$ cat src/rtl/mips_fetch_pkg.sv
// mips_fetch_pkg: shared fetch constants, queue entry type and PC helpers
package mips_fetch_pkg;
    localparam logic [31:0] MIPS_NOP = 32'h0;
    typedef struct packed {
        logic [31:0] op;
        logic [31:0] next;
    } fetch_entry_t;
    function automatic logic [31:0] word_align(input logic [31:0] a);
        return {a[31:2], 2'b00};
    endfunction
    function automatic logic [31:0] pc_inc(input logic [31:0] a);
        return a + 32'd4;
    endfunction
endpackage

$ cat src/rtl/mips_fetch_if.sv
// mips_fetch_if: code-memory request channel plus ID/RF and EX redirect signals
interface mips_fetch_if;
    logic [31:0] pc;
    logic        req;
    logic        ack;
    logic [31:0] op;
    logic        opv;
    logic [31:0] ro;
    logic [31:0] rn;
    logic        rv;
    logic        stall;
    logic        fv;
    logic [31:0] fa;
    modport master (output pc, req, ro, rn, rv, input ack, op, opv, stall, fv, fa);
    modport slave  (input pc, req, ro, rn, rv, output ack, op, opv, stall, fv, fa);
endinterface

$ cat src/rtl/mips_fetch_fifo.sv
// mips_fetch_fifo: synchronous prefetch queue with push, pop, clear and occupancy count
module mips_fetch_fifo #(
    parameter int W     = 64,
    parameter int DEPTH = 4,
    parameter int CW    = $clog2(DEPTH + 1)
) (
    input  logic          clock,
    input  logic          reset,
    input  logic          push,
    input  logic          pop,
    input  logic          clear,
    input  logic [W-1:0]  din,
    output logic [W-1:0]  dout,
    output logic [CW-1:0] count
);
    localparam int AW = $clog2(DEPTH);
    logic [W-1:0]  mem [DEPTH];
    logic [AW-1:0] wp, rp;
    always_ff @(posedge clock or posedge reset) begin
        if (reset) begin
            wp    <= '0;
            rp    <= '0;
            count <= '0;
        end else if (clear) begin
            wp    <= '0;
            rp    <= '0;
            count <= '0;
        end else begin
            wp    <= push ? wp + 1'b1 : wp;
            rp    <= pop ? rp + 1'b1 : rp;
            count <= count + CW'(push) - CW'(pop);
        end
    end
    always_ff @(posedge clock) begin
        if (push && !clear) mem[wp] <= din;
    end
    assign dout = mem[rp];
endmodule

$ cat src/rtl/mips_fetch.sv
// mips_fetch: credit-based prefetching MIPS fetch stage with redirect flush and ID stall
module mips_fetch
    import mips_fetch_pkg::*;
#(
    parameter logic [31:0] START = 32'h0,
    parameter int          DEPTH = 4,
    parameter logic [31:0] NOP   = MIPS_NOP
) (
    input logic             clock,
    input logic             reset,
    mips_fetch_if.master    bus
);
    localparam int CW = $clog2(DEPTH + 1);
    logic [CW-1:0] cnt, out, disc;
    logic [CW:0]   occ;
    logic [31:0]   pc, ro, rn;
    logic          rv, acc, resp, push, pop;
    fetch_entry_t  head, tail;
    assign occ  = (CW+1)'(cnt) + (CW+1)'(out);
    assign acc  = bus.req && bus.ack;
    assign resp = bus.opv && out != '0;
    assign push = resp && disc == '0 && !bus.fv;
    assign pop  = !bus.fv && !bus.stall && cnt != '0;
    // Every live in-flight request is contiguous and ends just below pc.
    assign tail = '{op: bus.op, next: pc_inc(pc - (32'(out) << 2))};
    assign bus.req = !bus.fv && occ < (CW+1)'(DEPTH);
    assign bus.pc  = pc;
    assign bus.ro  = ro;
    assign bus.rn  = rn;
    assign bus.rv  = rv;
    mips_fetch_fifo #(.W(64), .DEPTH(DEPTH)) u_fifo (
        .clock (clock),
        .reset (reset),
        .push  (push),
        .pop   (pop),
        .clear (bus.fv),
        .din   (tail),
        .dout  (head),
        .count (cnt)
    );
    always_ff @(posedge clock or posedge reset) begin
        if (reset) begin
            pc   <= START;
            out  <= '0;
            disc <= '0;
            ro   <= NOP;
            rn   <= '0;
            rv   <= 1'b0;
        end else begin
            out <= out + CW'(acc) - CW'(resp);
            if (bus.fv) begin
                pc   <= word_align(bus.fa);
                disc <= out - CW'(resp);
                ro   <= NOP;
                rv   <= 1'b0;
            end else begin
                pc   <= acc ? pc_inc(pc) : pc;
                disc <= (resp && disc != '0) ? disc - 1'b1 : disc;
                ro   <= bus.stall ? ro : (pop ? head.op : NOP);
                rn   <= (bus.stall || !pop) ? rn : head.next;
                rv   <= bus.stall ? rv : pop;
            end
        end
    end
endmodule
$ cat src/flat_wrapper.sv
// flat-port wrapper written by rule: the top's interface ports become plain ports
module mips_fetch_flat import mips_fetch_pkg::*;
#(
    parameter logic [31:0] START = 32'h0,
    parameter int          DEPTH = 4,
    parameter logic [31:0] NOP   = MIPS_NOP
)
  (clock, reset, bus_pc, bus_req, bus_ro, bus_rn, bus_rv, bus_ack, bus_op, bus_opv, bus_stall, bus_fv, bus_fa);
  mips_fetch_if bus_i ();
  input logic clock;
  input logic reset;
  output wire logic [$bits(bus_i.pc)-1:0] bus_pc;
  output wire logic [$bits(bus_i.req)-1:0] bus_req;
  output wire logic [$bits(bus_i.ro)-1:0] bus_ro;
  output wire logic [$bits(bus_i.rn)-1:0] bus_rn;
  output wire logic [$bits(bus_i.rv)-1:0] bus_rv;
  input wire logic [$bits(bus_i.ack)-1:0] bus_ack;
  input wire logic [$bits(bus_i.op)-1:0] bus_op;
  input wire logic [$bits(bus_i.opv)-1:0] bus_opv;
  input wire logic [$bits(bus_i.stall)-1:0] bus_stall;
  input wire logic [$bits(bus_i.fv)-1:0] bus_fv;
  input wire logic [$bits(bus_i.fa)-1:0] bus_fa;
  assign bus_pc = bus_i.pc;
  assign bus_req = bus_i.req;
  assign bus_ro = bus_i.ro;
  assign bus_rn = bus_i.rn;
  assign bus_rv = bus_i.rv;
  assign bus_i.ack = bus_ack;
  assign bus_i.op = bus_op;
  assign bus_i.opv = bus_opv;
  assign bus_i.stall = bus_stall;
  assign bus_i.fv = bus_fv;
  assign bus_i.fa = bus_fa;
  mips_fetch #(.START(START), .DEPTH(DEPTH), .NOP(NOP)) u_core (.clock(clock), .reset(reset), .bus(bus_i));
endmodule
$ cat config.mk
export PLATFORM = ihp-sg13g2
export DESIGN_NAME = mips_fetch_flat
export DESIGN_NICKNAME = d
export VERILOG_FILES = /design/src/rtl/mips_fetch_pkg.sv /design/src/rtl/mips_fetch_if.sv /design/src/rtl/mips_fetch_fifo.sv /design/src/rtl/mips_fetch.sv /design/src/flat_wrapper.sv
export SDC_FILE = /design/constraint.sdc
export NUM_CORES = 1
export LEC_CHECK = 0
export ABC_CLOCK_PERIOD_IN_PS = 4400
export BUFFER_PORTS_ARGS = -buffer_cell sg13g2_buf_1
export CORE_UTILIZATION = 62
export CTS_CLUSTER_SIZE = 7
export DETAILED_ROUTE_END_ITERATION = 8
export PLACE_DENSITY = 0.91
export SLEW_MARGIN = 40
export SYNTH_ARGS = -nofsm -noshare
export SYNTH_HDL_FRONTEND = slang
export SYNTH_SLANG_ARGS = --single-unit
$ cat constraint.sdc
create_clock -name clock -period 4.4 [get_ports clock]
set_input_delay 0.22 -clock clock [delete_from_list [all_inputs] [get_ports clock]]
set_output_delay 0.22 -clock clock [all_outputs]
set_load 0.005 [all_outputs]
* After elaboration in Yosys (flattened, before gate mapping) *
Memory sizes are Yosys's and may differ from the RTL's.
Cells that the tools add are included.

storage, ports and cells
  register bits after elaboration = 110
  latch bits = 0
  bits in writable memories = 256
  ROM bits = 0
  input bits = 70
  output and inout port bits = 98
  word-level logic and storage cells = 64
  memories = 1

memory list
  name               words  width  rd ports  clocked after Yosys merged registers in  write ports  RTL line               text
  u_core.u_fifo.mem  4      64     1         0                                        1            mips_fetch_fifo.sv:17  logic [W-1:0] mem [DEPTH];

operators by class
  $add $sub $neg = 12
  $mul = 0
  div/mod/pow operators = 0
  magnitude comparators = 1
  equal/unequal tests = 1
  shift operators = 0
  mux-type cells = 16
  bitwise logic cells = 2
  reduce and logical (&&, ||, !) cells = 22

operator list
  kind                     number
  $mux W32                 5
  $add A32 B3 Y32 const B  2
  $sub A32 B5 Y32          1
  $logic_and A1 B1 Y1      9
  $mux W3                  3
  $reduce_bool A3 Y1       3
  $sub A3 B1 Y3            3
  $mux W2                  4
  $reduce_bool A2 Y1       4
  $add A3 B1 Y3            2
  $add A2 B1 Y2 const B    2
  $add A3 B3 Y4            1
  $lt A4 B3 Y1 const B     1
  $mux W1                  4
  $logic_not A1 Y1         3
  $logic_not A3 Y1         1
  $sub A3 B1 Y3 const B    1
  $ne A2 B1 Y1 const B     1
  $not A1 Y1               2
  $reduce_and A2 Y1        1
  $logic_or A1 B1 Y1       1

* Longest topological paths before layout *
Gate-level depths: netlist (run 1).

  depth after elaboration = 7
  gate-level depth with buffers = 13
  gate-level depth less buffers = 7

* Hierarchy *
A second synthesis (run 1) with hierarchy kept.

second synthesis, totals
  cell total of the unflattened synthesis = 1338
  area total of the unflattened synthesis = 32450.7 sq um

by module, submodules not included
  module           instances  cells each  area each (sq um)  sequential area each (sq um)
  mips_fetch_fifo  1          662         21749.2            12884.1
  mips_fetch       1          676         10701.5            4947.9

* Worst setup path before layout (run 1) *
Ideal clock, no wire load.

  kind = flip-flop to flip-flop
  start = register u_core.pc[7] (netlist: u_core.bus.pc[7])
  end = memory u_core.u_fifo.mem[1][30]
  setup time = 0.128 ns
  data arrival time = 1.556 ns
  data required time = 4.272 ns
  path slack = 2.716 ns
  cell stages (with the launch flop) = 14
  path buffers = 6
  clock period less this slack = 1.684 ns
  cell sequence = dfrbpq_1 buf_16 and3_2 buf_8 nand4_1 a221oi_1 buf_4 nand2b_1 o21ai_1 buf_4 buf_16 mux2_2 buf_8 o21ai_1

between the ends
  cells in the longest elaborated chain, start to end = 2

RTL lines
  element                   RTL line               text
  start: declaration        mips_fetch.sv:16       logic [31:0] pc, ro, rn;
  start signal: assignment  mips_fetch.sv:52       pc <= word_align(bus.fa);
  start signal: assignment  mips_fetch.sv:57       pc <= acc ? pc_inc(pc) : pc;
  $sub A32 B5 Y32           mips_fetch.sv:25       assign tail = '{op: bus.op, next: pc_inc(pc - (32'(out) << 2))};
  $add A32 B3 Y32           mips_fetch_pkg.sv:12   return a + 32'd4;
  end: declaration          mips_fetch_fifo.sv:17

No other way between the ends.

* Final worst setup path (run 1) *
  start = register u_core.out[1]
  end = memory u_core.u_fifo.mem[1][54]

between the ends
  cells in the longest elaborated chain, start to end = 7

RTL lines
  element                            RTL line               text
  start: declaration                 mips_fetch.sv:14       logic [CW-1:0] cnt, out, disc;
  start signal: assignment           mips_fetch.sv:50       out <= out + CW'(acc) - CW'(resp);
  $reduce_bool A3 Y1                 mips_fetch.sv:21       assign resp = bus.opv && out != '0;
  $logic_and A1 B1 Y1                mips_fetch.sv:21
  $logic_and A1 B1 Y1 (2 in series)  mips_fetch.sv:22       assign push = resp && disc == '0 && !bus.fv;
  $logic_and A1 B1 Y1                mips_fetch_fifo.sv:35  if (push && !clear) mem[wp] <= din;
  $mux W1                            mips_fetch_fifo.sv:35
  $mux W1 (implied by the code)      mips_fetch_fifo.sv:35

No other way between the ends.

==> results of run 1 <==
[critical path: cells and delay by family (launching register included)]
kind / cells / cell delay, ns
flip-flops: 1 / 0.26
multiplexers: 1 / 0.20
buffers and inverters: 2 / 0.59
AND/OR/NAND/NOR: 3 / 1.57
[cell type report]
type / count / area, um^2 / area share [%]
Tie cell: 252 / 1830 / 4.87
Sequential cell: 354 / 17300 / 46.1
Inverter: 68 / 372 / 0.990
Clock buffer: 66 / 2780 / 7.39
Multi-Input combinational cell: 1006 / 12900 / 34.3
Timing Repair Buffer: 324 / 2360 / 6.28
[power groups by stage]
| stage | sequential, uW | clock [uW] | combinational (uW) |
|---|---|---|---|
| after floorplan | 5600 | 0 | 1340 |
| after CTS | 5710 | 3000 | 1680 |
| final | 5720 | 2990 | 1690 |
| after global placement | 5690 | 0 | 1580 |
| after global routing | 5770 | 3110 | 1830 |
| after detailed placement | 5730 | 0 | 1640 |
[stage by stage]
step / total power, uW / hold slack [ns] / setup WS (ns)
after floorplan: 6940 / 0.262 / 2.15
after global placement: 7270 / 0.271 / 1.90
after detailed placement: 7370 / 0.275 / 1.77
after CTS: 10400 / 0.0266 / 1.69
after global routing: 10700 / 0.0158 / 1.49
final: 10400 / 0.0506 / 1.65
[layer usage]
metal	GRT usage, %	vias to the layer above	wire length (um)
Metal5	0	-	63
Metal4	0.418	8	3770
Metal3	17.1	605	26000
Metal2	32.6	6517	36100
Metal1	-	6672	-
[placed cells by master, fill, tap and decap left out, types with 10 or more instances in the layout]
cell	instances
sg13g2_nand3_1	52
sg13g2_nand2b_1	15
sg13g2_nor2b_1	12
sg13g2_a21oi_1	42
sg13g2_and2_1	23
sg13g2_nand2_1	169
sg13g2_or3_1	18
sg13g2_dfrbpq_1	354
sg13g2_a22oi_1	50
sg13g2_buf_1	322
sg13g2_inv_1	67
sg13g2_nand4_1	30
sg13g2_nor2_1	63
sg13g2_a221oi_1	15
sg13g2_nor3_1	33
sg13g2_mux2_1	168
sg13g2_xnor2_1	40
sg13g2_mux4_1	62
sg13g2_or4_1	11
sg13g2_buf_16	56
sg13g2_tiehi	248
sg13g2_o21ai_1	136
sg13g2_buf_8	10
[state kept, by name, summed over array words and instances, names as in the netlist]
signal and count:
u_core.disc 3, u_core.out 3, u_core.bus.ro 32, u_core.u_fifo.count 3
u_core.bus.pc 30, u_core.bus.rn 30, u_core.u_fifo.rp 2, u_core.u_fifo.wp 2
u_core.u_fifo.mem 248, u_core.bus.rv 1
[worst max-delay path by stage]
stage | to | depth (start not counted) | startpoint
floorplan | u_core.bus.pc[10] | 1 | reset
global placement | u_core.u_fifo.mem[1][34] | 6 | u_core.out[1]
detailed placement | u_core.u_fifo.mem[1][54] | 6 | u_core.out[1]
CTS | u_core.u_fifo.mem[1][34] | 6 | u_core.out[1]
global route | u_core.u_fifo.mem[1][54] | 6 | u_core.out[1]
finish | u_core.u_fifo.mem[1][54] | 6 | u_core.out[1]
[cell families (layout without fill, tap and decap cells)]
| kind of cell | Yosys count | count (layout) | synth area share [%] |
|---|---|---|---|
| buf+inv | 262 | 458 | 7.66 |
| xor+xnor | 49 | 49 | 2.17 |
| compound gates | 253 | 253 | 7.64 |
| mux | 233 | 233 | 16.7 |
| simple gates | 471 | 471 | 12.9 |
| flops | 354 | 354 | 52.9 |
| other cells | 2 | 252 | 0.0443 |
==> tab_implementation.tex, run 1 <==
\begin{tabular}{lr}
\hline
Metric & Value \\
\hline
\multicolumn{2}{l}{\textbf{Power}} \\
\quad Combinational share of power & 16.2\% \\
\quad Power per cell area & between 200 and 300 mW/mm\^{}2 \\
\quad Internal power & 8220 uW \\
\quad Sequential group share of total power & 55.0\% \\
\quad P\_sw & 2170 uW \\
\quad Leakage power & 1.18 uW \\
\quad Proportion of power drawn by the clock network & 28.8\% \\
\quad Switching power share of the total & 20.9\% \\
\quad Worst vdd rail ir drop & 13.6 mV \\
\multicolumn{2}{l}{\textbf{Final layout}} \\
\quad Filler Cells Inserted & 2051 \\
\quad Ant diodes & 0 \\
\quad Proportion of layout cells with a drive suffix above 1 & 4.35\% \\
\quad Count of placed standard cells in the final layout, fillers left out & 2070 \\
\quad Layout overhead on the synthesized area & 14.7\% \\
\quad Net total in the final layout & $\sim$2100 \\
\quad Share of the core filled with cells in the final layout & between 70\% and 80\% \\
\quad Cell area after layout & 0.0376 mm\^{}2 \\
\multicolumn{2}{l}{\textbf{Timing}} \\
\quad Maximum clock rate & 364 MHz \\
\quad Setup-failing EPs final & 0 \\
\quad Max-fanout violation count & 0 \\
\quad RSZ-0062 raised after global routing & no \\
\quad Clock skew & about 0.012 ns \\
\quad Share of the cycle needed by the critical path after routing & 62.5\% \\
\quad Slew Limit Headroom & between 50\% and 60\% \\
\quad Hold violation total from the final report & 0 \\
\quad Worst slew pin tran & 1.09 ns \\
\quad Time the final worst path needs with I/O delays and setup & approximately 2.7 ns \\
\quad Setup tns final & 0 ns \\
\quad Number of pins exceeding their max-slew limit in the final report & 0 \\
\multicolumn{2}{l}{\textbf{Hold path}} \\
\quad Hold WC Path Type & input port to flip-flop \\
\quad Launch point of the worst hold path & bus\_fa[16] \\
\quad Worst-case hold path end point & u\_core.bus.pc[16] \\
\quad WHS Path Cells & 3 \\
\multicolumn{2}{l}{\textbf{Yosys}} \\
\quad Top FF cell, synth & sg13g2\_dfrbpq\_1 \\
\quad Top post-synthesis cells by area & sg13g2\_dfrbpq\_1, sg13g2\_mux2\_1, sg13g2\_mux4\_1 \\
\quad Portion of synthesized cell area occupied by the leading cell type & 52.9\% \\
\quad Mapped Cells & 1624 \\
\quad Top post-synthesis cells by count & sg13g2\_dfrbpq\_1, sg13g2\_nand2\_1, sg13g2\_mux2\_1, sg13g2\_o21ai\_1, sg13g2\_buf\_1 \\
\quad Combined area of all synthesized cells & 0.0328 mm\^{}2 \\
\quad Seq cells post-synth & 354 \\
\quad Mean area per synthesized cell & slightly above 20 um\^{}2 \\
\quad Library cell occupying the most area in the post-synthesis netlist & sg13g2\_dfrbpq\_1 \\
\quad Total number of yosys warnings & 1 \\
\quad Proportion of synthesized chip area in sequential cells & 52.9\% \\
\quad Number of distinct library cell variants in the gate-level netlist after synthesis & 44 \\
\quad Leading cell type by number of instances after synthesis & sg13g2\_dfrbpq\_1 \\
\multicolumn{2}{l}{\textbf{Clock network}} \\
\quad Count of clock tree sinks & 354 \\
\quad Maximum clock path buffer count & 3 \\
\quad Number of H-tree levels & 3 \\
\quad \# hold bufs at CTS & 0 \\
\quad Root Buffer Master & sg13g2\_buf\_8 \\
\quad Clock slew at the register clock pins of the worst setup and hold paths & about 0.030 ns \\
\quad Setup Buffers After CTS & 0 \\
\quad Clock buffer count from CTS & 60 \\
\quad Latest clock arrival within the worst-skew pair & 0.34 ns \\
\quad Post\_cts resized & 0 \\
\quad Clock tree from TritonCTS & done \\
\multicolumn{2}{l}{\textbf{Floorplanning}} \\
\quad Die width & between 200 and 300 um \\
\quad Core Region & between 0.05 and 0.06 mm\^{}2 \\
\quad Die outline area & between 0.07 and 0.08 mm\^{}2 \\
\quad Y dimension of the die & 265 um \\
\quad Number of tap cells added at floorplan & 0 \\
\quad Total number of placement rows & 60 \\
\quad Number of I/O pins & 168 \\
\quad Effective utilization at floorplan & 63.0\% \\
\multicolumn{2}{l}{\textbf{Run status}} \\
\quad Run status & complete, no violations \\
\multicolumn{2}{l}{\textbf{Worst setup path}} \\
\quad Maximum fanout along the worst path & 8 \\
\quad Register-to-register path setup slack & 1.65 ns \\
\quad Critical path data required time & 4.61 ns \\
\quad Capture instance of the worst register-to-register path & u\_core.u\_fifo.mem[1][54] \\
\quad Worst r2r src & u\_core.out[1] \\
\quad Worst Setup Path Type & flip-flop to flip-flop \\
\quad Worst path max stage delay & 0.98 ns \\
\quad Arrival time reported for the critical path endpoint & roughly 3.0 ns \\
\quad Worst reg2reg path depth & 6 \\
\quad Type of origin of the critical path & flip-flop \\
\quad Cell-by-cell trace of the critical path & or3\_1 -> nand4\_1 -> nor4\_1 -> buf\_4 -> buf\_1 -> mux2\_1 \\
\quad Cell type of the slowest stage on the worst timing path & sg13g2\_nor4\_1 \\
\quad Critical path capture point type & flip-flop \\
\multicolumn{2}{l}{\textbf{Detailed routing}} \\
\quad Final routed DRC violation total & 0 \\
\quad Number of detailed-route iterations in the first pass & 5 \\
\quad Total wire length after detailed routing & roughly 66 mm \\
\quad Detail-routed net length per standard cell & 31.9 um \\
\quad Count of nets left with antenna violations after detail routing & 0 \\
\quad Initial DRC count & 975 \\
\quad Drt via density & 6.67 \\
\quad DR vias & 13802 \\
\multicolumn{2}{l}{\textbf{Place}} \\
\quad Placed cell count & 2004 \\
\quad Post-DP Area & 0.0348 mm\^{}2 \\
\quad Post-DP HPWL & 48.2 mm \\
\quad Number of buffer cells added on primary ports & roughly 160 \\
\quad Placer's final routability congestion estimate & 0.541 \\
\multicolumn{2}{l}{\textbf{Global route}} \\
\quad Total grt overflow & 0 \\
\quad Number of global-route vias before repair & between 10000 and 15000 \\
\quad Antenna violations before repair & 0 \\
\quad Global-route wire length before repair & 101 mm \\
\quad Maximum number of pins on one net before global-route repair & 9 \\
\quad Global-route total usage across every layer & roughly 12\% \\
\multicolumn{2}{l}{\textbf{Run}} \\
\quad Max-capacitance violation count & 0 \\
\hline
\end{tabular}
Power figures use the tool's default switching activity.
==> run 2, diff against run 1 <==
ABC_CLOCK_PERIOD_IN_PS = 2800   (was 4400)
CORE_UTILIZATION = 60   (was 62)
PLACE_DENSITY = 0.89   (was 0.91)
clock period = 2.8 ns   (was 4.4 ns; I/O delays follow)
==> tab_implementation.tex, run 2 (synthesized netlist as in run 1, its figures left out) <==
\begin{tabular}{lr}
\hline
Metric & Value \\
\hline
\multicolumn{2}{l}{\textbf{Final layout}} \\
\quad Net total in the final layout & 2171 (+1.6\%) \\
\quad Commonest cells after routing, fill and taps aside & sg13g2\_dfrbpq\_1, sg13g2\_buf\_1, sg13g2\_tiehi \\
\quad Proportion of layout cells with a drive suffix above 1 & 4.75\% (+0.40 points) \\
\quad Share of the core filled with cells in the final layout & 70.7\% (-1.5 points) \\
\quad Largest register by flop count & u\_core.u\_fifo.mem \\
\quad Flip-flop count of the largest register, all copies and words added & 248 (unchanged) \\
\quad Ant diodes & 0 (unchanged) \\
\quad Commonest non-fill, non-tap cell in the layout & sg13g2\_dfrbpq\_1 \\
\quad Biggest regs & u\_core.u\_fifo.mem: 248 flops, u\_core.bus.ro: 32 flops \\
\quad Layout overhead on the synthesized area & 16.1\% \\
\multicolumn{2}{l}{\textbf{Clock network}} \\
\quad Count of clock tree sinks & 354 (unchanged) \\
\quad Latest clock arrival within the worst-skew pair & 0.34 ns (about the same) \\
\quad Root Buffer Master & sg13g2\_buf\_8 \\
\quad Clock buffer count from CTS & 60 (unchanged) \\
\quad Clock slew at the register clock pins of the worst setup and hold paths & 0.03 ns (about the same) \\
\quad Setup Buffers After CTS & 0 (unchanged) \\
\quad Number of H-tree levels & 3 (unchanged) \\
\quad Maximum clock path buffer count & 3 (unchanged) \\
\quad Clock tree from TritonCTS & done \\
\multicolumn{2}{l}{\textbf{Global route}} \\
\quad Global-route total usage across every layer & 11.6\% (-0.58 points) \\
\quad Global-route wire length before repair & 99.6 mm (-1.1\%) \\
\quad Global routing usage on Metal2 & 30.3\% (-2.3 points) \\
\quad Total grt overflow & 0 (unchanged) \\
\quad Routing layer with the top usage in global route & Metal2 \\
\quad Metal4 track demand over resource in global routing & 0.666\% (+0.25 points) \\
\quad Number of global-route vias before repair & 13742 (+0.70\%) \\
\quad Metal3 routing resource usage after global routing & 16.7\% (-0.39 points) \\
\quad Maximum number of pins on one net before global-route repair & 9 (unchanged) \\
\quad Antenna violations before repair & 0 (unchanged) \\
\multicolumn{2}{l}{\textbf{Timing}} \\
\quad Slew Limit Headroom & 69.8\% (+13 points) \\
\quad Worst Slack Setup Final & 0.637 ns (-1.01 ns) \\
\quad Share of the cycle needed by the critical path after routing & 77.3\% (+15 points) \\
\quad Setup tns final & 0 ns (unchanged) \\
\quad Worst slew pin tran & 0.758 ns (-0.328 ns) \\
\quad RSZ-0062 raised after global routing & no \\
\quad Time the final worst path needs with I/O delays and setup & 2.16 ns (-0.586 ns) \\
\quad Clock skew & 0.0188 ns (+0.00645 ns) \\
\quad Maximum clock rate & 462 MHz (+27\%) \\
\quad Number of pins exceeding their max-slew limit in the final report & 0 (unchanged) \\
\quad Max-fanout violation count & 0 (unchanged) \\
\quad Setup-failing EPs final & 0 (unchanged) \\
\quad Hold violation total from the final report & 0 (unchanged) \\
\multicolumn{2}{l}{\textbf{Hold path}} \\
\quad Hold WC Path Type & input port to flip-flop \\
\quad WHS Path Cells & 3 (unchanged) \\
\multicolumn{2}{l}{\textbf{Detailed routing}} \\
\quad Final routed DRC violation total & 0 (unchanged) \\
\quad Number of detailed-route iterations in the first pass & 5 (unchanged) \\
\quad Drt via density & 6.51 (-2.4\%) \\
\quad Initial DRC count & 883 (-9.4\%) \\
\quad Count of nets left with antenna violations after detail routing & 0 (unchanged) \\
\quad DR vias & 13705 (-0.70\%) \\
\quad Total wire length after detailed routing & 64.6 mm (-2.1\%) \\
\quad Detail-routed net length per standard cell & 30.7 um (-3.7\%) \\
\multicolumn{2}{l}{\textbf{Place}} \\
\quad Pre-CTS WS & 0.766 ns (-1.00 ns) \\
\quad Post-DP HPWL & 47.7 mm (-1.0\%) \\
\quad Number of buffer cells added on primary ports & 161 (unchanged) \\
\quad Placer's final routability congestion estimate & 0.564 (+4.3\%) \\
\multicolumn{2}{l}{\textbf{Floorplanning}} \\
\quad Number of I/O pins & 168 (unchanged) \\
\quad Die width & 269 um (+1.4\%) \\
\quad Y dimension of the die & 269 um (+1.4\%) \\
\quad Die outline area & 0.0722 mm\^{}2 (+2.9\%) \\
\quad Core Region & 0.0538 mm\^{}2 (+3.4\%) \\
\quad Number of tap cells added at floorplan & 0 (unchanged) \\
\quad Total number of placement rows & 61 (+1.7\%) \\
\quad Effective utilization at floorplan & 60.9\% (-2.1 points) \\
\multicolumn{2}{l}{\textbf{Run}} \\
\quad Max-capacitance violation count & 0 (unchanged) \\
\multicolumn{2}{l}{\textbf{Power}} \\
\quad Worst vdd rail ir drop & 4.48 mV (-67\%) \\
\quad Proportion of power drawn by the clock network & 28.7\% (about the same) \\
\quad Power consumption & 16300 uW (+56\%) \\
\quad Leakage power & 1.27 uW (+7.3\%) \\
\quad Combinational share of power & 16.1\% (about the same) \\
\quad Power per cell area & 427 mW/mm\^{}2 (+55\%) \\
\quad Switching power share of the total & 20.4\% (-0.50 points) \\
\quad P\_sw & 3310 uW (+53\%) \\
\quad Internal power & 12900 uW (+57\%) \\
\quad Sequential group share of total power & 55.2\% (+0.2 points) \\
\multicolumn{2}{l}{\textbf{Worst setup path}} \\
\quad Worst reg2reg path depth & 9 (+3) \\
\quad Arrival time reported for the critical path endpoint & 2.37 ns (-0.59 ns) \\
\quad Type of origin of the critical path & flip-flop \\
\quad Maximum fanout along the worst path & 8 (unchanged) \\
\quad Critical path capture point type & flip-flop \\
\quad Worst Setup Path Type & flip-flop to flip-flop \\
\quad Critical path data required time & 3.01 ns (-1.60 ns) \\
\multicolumn{2}{l}{\textbf{Run status}} \\
\quad Run status & complete, no violations \\
\hline
\end{tabular}
==> run 2: worst max-delay path: stages, from the launching register on <==
cell and delay (ns):
sg13g2_dfrbpq_1 0.27, sg13g2_or3_1 0.16, sg13g2_nand4_1 0.35, sg13g2_nor2_1 0.20, sg13g2_nand3_1 0.35, sg13g2_buf_1 0.21, sg13g2_buf_1 0.19, sg13g2_nor3_1 0.12
sg13g2_o21ai_1 0.11, sg13g2_nand3_1 0.07
==> run 2: power by group through the flow <==
| stage | combinational [uW] | sequential [uW] | clock (uW) |
|---|---|---|---|
| floorplan | 2100 | 8810 | 0 |
| global placement | 2470 | 8940 | 0 |
| detailed placement | 2560 | 9000 | 0 |
| CTS | 2620 | 8960 | 4680 |
| global route | 2870 | 9050 | 4870 |
| finish | 2620 | 8970 | 4670 |
==> run 2: stage by stage <==
| step | instance area, um^2 | instances | hold slack, ns |
|---|---|---|---|
| 2_1_floorplan | 34600 | 1874 | 0.239 |
| 3_3_place_gp | 35000 | 2020 | 0.271 |
| 3_5_place_dp | 35000 | 2020 | 0.278 |
| 4_1_cts | 38000 | 2103 | 0.00159 |
| 5_1_grt | 38000 | 2105 | 0.00212 |
| 6_report | 38000 | 2105 | 0.0293 |
==> run 2: worst paths after layout <==
| kind | slack [ns] | to | start |
|---|---|---|---|
| worst max-delay path | 0.64 | u_core.u_fifo.mem[3][22] | u_core.out[2] |
| worst min-delay path | 0.03 | u_core.bus.pc[5] | bus_fa[5] |
| worst max register to register | 0.64 | u_core.u_fifo.mem[3][22] | u_core.out[2] |
| worst min register to register | 0.28 | u_core.u_fifo.mem[3][16] | u_core.u_fifo.mem[3][16] |
| max in group asynchronous | 1.73 | u_core.bus.rn[10] | reset |
| min in group asynchronous | 0.38 | u_core.bus.pc[31] | reset |
==> run 2: layer usage <==
metal	share of wire [%]	vias up	wire length, um
Metal5	0.020	-	13
Metal4	5.1	4	3320
Metal3	41	517	26600
Metal2	54	6441	34700
Metal1	-	6743	-
==> run 2: layout make-up <==
type	instances	area (um^2)
multi-input combinational	1006	12900
clock buffer	66	2780
tie	252	1830
inverter	68	372
timing repair buffer	359	2810
sequential	354	17300
fill	2171	15800
==> run 2: timing repair <==
item	in CTS	in global routing
endpoints found under the setup margin	0	0
gates resized for setup	0	0
hold buffers	17	2
endpoints found under the hold margin	17	3
==> run 3, diff against run 2 <==
ABC_AREA = 1   (was not set)
ABC_CLOCK_PERIOD_IN_PS = 1800   (was 2800)
CORE_UTILIZATION = 54   (was 60)
PLACE_DENSITY = 0.85   (was 0.89)
clock period = 1.8 ns   (was 2.8 ns; I/O delays follow)
==> tab_implementation.tex, run 3 <==
\begin{tabular}{lr}
\hline
Metric & Value \\
\hline
\multicolumn{2}{l}{\textbf{Timing}} \\
\quad Share of the cycle needed by the critical path after routing & 111\% (+33 points) \\
\quad Maximum clock rate & 502 MHz (+8.6\%) \\
\quad Slew Limit Headroom & 84.4\% (+15 points) \\
\quad Setup-failing EPs final & 54 (+54) \\
\quad Time the final worst path needs with I/O delays and setup & 1.99 ns (-0.171 ns) \\
\quad Setup tns final & -5.59 ns (-5.59 ns) \\
\quad RSZ-0062 raised after global routing & yes \\
\quad Clock skew & 0.0132 ns (-0.00562 ns) \\
\quad Worst Slack Setup Final & -0.193 ns (-0.829 ns) \\
\quad Hold violation total from the final report & 0 (unchanged) \\
\quad Worst slew pin tran & 0.392 ns (-0.366 ns) \\
\quad Number of pins exceeding their max-slew limit in the final report & 0 (unchanged) \\
\quad Hold WS & 0.0176 ns (-0.0117 ns) \\
\quad Max-fanout violation count & 0 (unchanged) \\
\multicolumn{2}{l}{\textbf{Detailed routing}} \\
\quad Routed wire length on Metal3 & 28.6 mm (+7.5\%) \\
\quad Count of nets left with antenna violations after detail routing & 0 (unchanged) \\
\quad Number of detailed-route iterations in the first pass & 5 (unchanged) \\
\quad Total wire length after detailed routing & 70.1 mm (+8.5\%) \\
\quad Drt via density & 5.98 (-8.2\%) \\
\quad DR vias & 16761 (+22\%) \\
\quad Wire length the detailed router placed on Metal2 & 36.6 mm (+5.4\%) \\
\quad Initial DRC count & 1049 (+19\%) \\
\quad Final routed DRC violation total & 0 (unchanged) \\
\quad Metal4 wire length & 4.90 mm (+48\%) \\
\quad Detail-routed net length per standard cell & 25.0 um (-19\%) \\
\multicolumn{2}{l}{\textbf{Clock network}} \\
\quad Root Buffer Master & sg13g2\_buf\_8 \\
\quad Latest clock arrival within the worst-skew pair & 0.34 ns (about the same) \\
\quad Clock buffer count from CTS & 60 (unchanged) \\
\quad Number of H-tree levels & 3 (unchanged) \\
\quad Clock slew at the register clock pins of the worst setup and hold paths & 0.03 ns (about the same) \\
\quad Maximum clock path buffer count & 3 (unchanged) \\
\quad Count of clock tree sinks & 354 (unchanged) \\
\quad Clock tree from TritonCTS & done \\
\multicolumn{2}{l}{\textbf{Yosys}} \\
\quad Number of distinct library cell variants in the gate-level netlist after synthesis & 30 (-32\%) \\
\quad Total number of yosys warnings & 1 (unchanged) \\
\quad Mean area per synthesized cell & 15.2 um\^{}2 (-25\%) \\
\quad Proportion of synthesized chip area in sequential cells & 54.5\% (+1.6 points) \\
\quad Top post-synthesis cells by count & sg13g2\_nand2\_1, sg13g2\_o21ai\_1, sg13g2\_dfrbpq\_1, sg13g2\_inv\_1, sg13g2\_a21oi\_1 \\
\quad Library cell occupying the most area in the post-synthesis netlist & sg13g2\_dfrbpq\_1 \\
\quad Seq cells post-synth & 354 (unchanged) \\
\quad Mapped Cells & 2092 (+29\%) \\
\quad Top post-synthesis cells by area & sg13g2\_dfrbpq\_1, sg13g2\_o21ai\_1, sg13g2\_nand2\_1 \\
\quad Combined area of all synthesized cells & 0.0318 mm\^{}2 (-3.0\%) \\
\quad Top FF cell, synth & sg13g2\_dfrbpq\_1 \\
\quad Portion of synthesized cell area occupied by the leading cell type & 54.5\% (+1.6 points) \\
\quad Leading cell type by number of instances after synthesis & sg13g2\_nand2\_1 \\
\multicolumn{2}{l}{\textbf{Run}} \\
\quad Max-capacitance violation count & 0 (unchanged) \\
\multicolumn{2}{l}{\textbf{Final layout}} \\
\quad Net total in the final layout & 2866 (+32\%) \\
\quad Largest register by flop count & u\_core.u\_fifo.mem \\
\quad Ant diodes & 0 (unchanged) \\
\quad Share of the core filled with cells in the final layout & 69.7\% (-1.0 points) \\
\quad Cell area after layout & 0.0402 mm\^{}2 (+5.8\%) \\
\quad Commonest non-fill, non-tap cell in the layout & sg13g2\_buf\_1 \\
\quad Layout overhead on the synthesized area & 26.6\% \\
\quad Biggest regs & u\_core.u\_fifo.mem: 248 flops, u\_core.bus.ro: 32 flops \\
\quad Filler Cells Inserted & 2504 (+15\%) \\
\quad Count of placed standard cells in the final layout, fillers left out & 2805 (+33\%) \\
\quad Flip-flop count of the largest register, all copies and words added & 248 (unchanged) \\
\quad Proportion of layout cells with a drive suffix above 1 & 8.38\% (+3.6 points) \\
\quad Commonest cells after routing, fill and taps aside & sg13g2\_buf\_1, sg13g2\_o21ai\_1, sg13g2\_dfrbpq\_1 \\
\multicolumn{2}{l}{\textbf{Worst setup path}} \\
\quad Type of origin of the critical path & flip-flop \\
\quad Critical path capture point type & flip-flop \\
\quad Arrival time reported for the critical path endpoint & 2.21 ns (-0.16 ns) \\
\quad Worst Setup Path Type & flip-flop to flip-flop \\
\quad Critical path data required time & 2.02 ns (-0.99 ns) \\
\quad Maximum fanout along the worst path & 4 (-4) \\
\multicolumn{2}{l}{\textbf{Floorplanning}} \\
\quad Die width & 278 um (+3.3\%) \\
\quad Total number of placement rows & 63 (+3.3\%) \\
\quad Number of tap cells added at floorplan & 0 (unchanged) \\
\quad Die outline area & 0.0771 mm\^{}2 (+6.8\%) \\
\quad Core Region & 0.0577 mm\^{}2 (+7.3\%) \\
\quad Effective utilization at floorplan & 55.1\% (-5.8 points) \\
\quad Number of I/O pins & 168 (unchanged) \\
\quad Y dimension of the die & 278 um (+3.3\%) \\
\multicolumn{2}{l}{\textbf{Global route}} \\
\quad Global-route total usage across every layer & 11.5\% (-0.036 points) \\
\quad Number of global-route vias before repair & 15971 (+16\%) \\
\quad Total grt overflow & 0 (unchanged) \\
\quad Maximum number of pins on one net before global-route repair & 9 (unchanged) \\
\quad Antenna violations before repair & 0 (unchanged) \\
\quad Global-route wire length before repair & 108 mm (+8.2\%) \\
\multicolumn{2}{l}{\textbf{Run status}} \\
\quad Failing checks & negative setup slack \\
\quad Run status & finished, violations left \\
\multicolumn{2}{l}{\textbf{Place}} \\
\quad Post-DP Area & 0.0356 mm\^{}2 (+2.0\%) \\
\quad Number of buffer cells added on primary ports & 161 (unchanged) \\
\quad Placer's final routability congestion estimate & 0.545 (-3.2\%) \\
\quad Post-DP HPWL & 49.6 mm (+3.8\%) \\
\quad Placed cell count & 2630 (+30\%) \\
\multicolumn{2}{l}{\textbf{Power}} \\
\quad Power per cell area & 696 mW/mm\^{}2 (+63\%) \\
\quad P\_sw & 7450 uW (+120\%) \\
\quad Sequential group share of total power & 49.2\% (-6.0 points) \\
\quad Combinational share of power & 24.5\% (+8.4 points) \\
\quad Internal power & 20600 uW (+59\%) \\
\quad Switching power share of the total & 26.6\% (+6.2 points) \\
\quad Proportion of power drawn by the clock network & 26.2\% (-2.5 points) \\
\quad Worst vdd rail ir drop & 11.6 mV (+160\%) \\
\quad Leakage power & 1.39 uW (+9.4\%) \\
\multicolumn{2}{l}{\textbf{Hold path}} \\
\quad Hold WC Path Type & input port to flip-flop \\
\hline
\end{tabular}
run 3: cell types whose count changed after synthesis, moves of 58 or more:
| cell | delta |
|---|---|
| sg13g2_mux2_1 | -137 |
| sg13g2_inv_1 | +196 |
| sg13g2_buf_2 | -60 |
| sg13g2_nor2_1 | +58 |
| sg13g2_o21ai_1 | +233 |
| sg13g2_a21oi_1 | +156 |
| sg13g2_nand2_1 | +228 |
| sg13g2_mux4_1 | -62 |
run 3: worst paths after layout:
check | start | to | slack [ns] | cells after the start
max in group asynchronous | reset | u_core.bus.ro[25] | 1.15 | 4
worst min-delay path | bus_op[28] | u_core.u_fifo.mem[2][60] | 0.02 | 3
worst min register to register | u_core.u_fifo.mem[0][51] | u_core.u_fifo.mem[0][51] | 0.29 | 2
min in group asynchronous | reset | u_core.bus.rn[29] | 0.08 | 2
worst max-delay path | u_core.bus.pc[4] | u_core.bus.pc[30] | -0.19 | 22
worst max register to register | u_core.bus.pc[4] | u_core.bus.pc[30] | -0.19 | 22
run 3: cell families after synthesis:
logic type | count (synthesis) | synth area share, %
xor gates and xnor gates | 51 | 2.33
AOI/OAI and AO/OA | 615 | 17.9
DFF | 354 | 54.5
and+or+nand+nor | 619 | 14.8
buffers and inverters | 420 | 8.56
muxes | 31 | 1.77
other | 2 | 0.0457
run 3: layout make-up:
type | count | area (um^2) | area share [%]
multi-input cells | 1316 | 12100 | 30.0
inverters | 266 | 1470 | 3.65
tie cells | 252 | 1830 | 4.55
clock buffers | 71 | 2810 | 6.99
flip-flops and latches | 354 | 17400 | 43.1
repair buffers | 546 | 4710 | 11.7
run 3: metrics by stage:
stage               worst slack, ns  total power, uW
floorplan                   -0.0930            17600
global placement            -0.0254            19500
detailed placement           -0.107            19800
CTS                         -0.0632            27500
global route                 -0.335            29200
finish                       -0.193            28000
run 3: worst max-delay path, stage by stage (launching register included):
cell and delay [ns]:
sg13g2_dfrbpq_2 0.21, sg13g2_buf_2 0.10, sg13g2_inv_2 0.04, sg13g2_nor2_2 0.07, sg13g2_nand3_1 0.11, sg13g2_nor2_2 0.12
sg13g2_inv_4 0.04, sg13g2_nor2_2 0.06, sg13g2_nand2_2 0.06, sg13g2_nor2_2 0.05, sg13g2_nand4_1 0.14, sg13g2_nor2_2 0.09
sg13g2_inv_2 0.04, sg13g2_nor2_2 0.06, sg13g2_nand2b_2 0.07, sg13g2_nor2_2 0.07, sg13g2_nand3_1 0.14, sg13g2_nor2_2 0.11
sg13g2_buf_1 0.10, sg13g2_inv_2 0.04, sg13g2_nand2_2 0.03, sg13g2_nand3_1 0.08, sg13g2_nand2_1 0.05
run 3: routing by layer:
metal | vias up | part of all wire, % | global-route usage [%]
Metal5 | - | 0.039 | 0
Metal4 | 9 | 7.0 | 0.335
Metal3 | 787 | 41 | 17.0
Metal2 | 7760 | 52 | 30.1
Metal1 | 8205 | - | -
run 3: timing repair:
| item | 4_1_cts | 5_1_grt |
|---|---|---|
| setup buffers | 45 | 34 |
| hold buffers | 57 | 0 |
| pin swaps | 17 | 36 |
| resized for setup | 26 | 84 |
| endpoints found under the setup margin | 44 | 191 |
| endpoints found under the hold margin | 104 | 0 |
run 3: power by group through the flow:
| stage | clock [uW] | combinational, uW | sequential, uW |
|---|---|---|---|
| 2_1_floorplan | 0 | 4030 | 13500 |
| 6_report | 7340 | 6870 | 13800 |
| 4_1_cts | 7360 | 6340 | 13800 |
| 3_5_place_dp | 0 | 5930 | 13800 |
| 3_3_place_gp | 0 | 5690 | 13800 |
| 5_1_grt | 7640 | 7620 | 13900 |
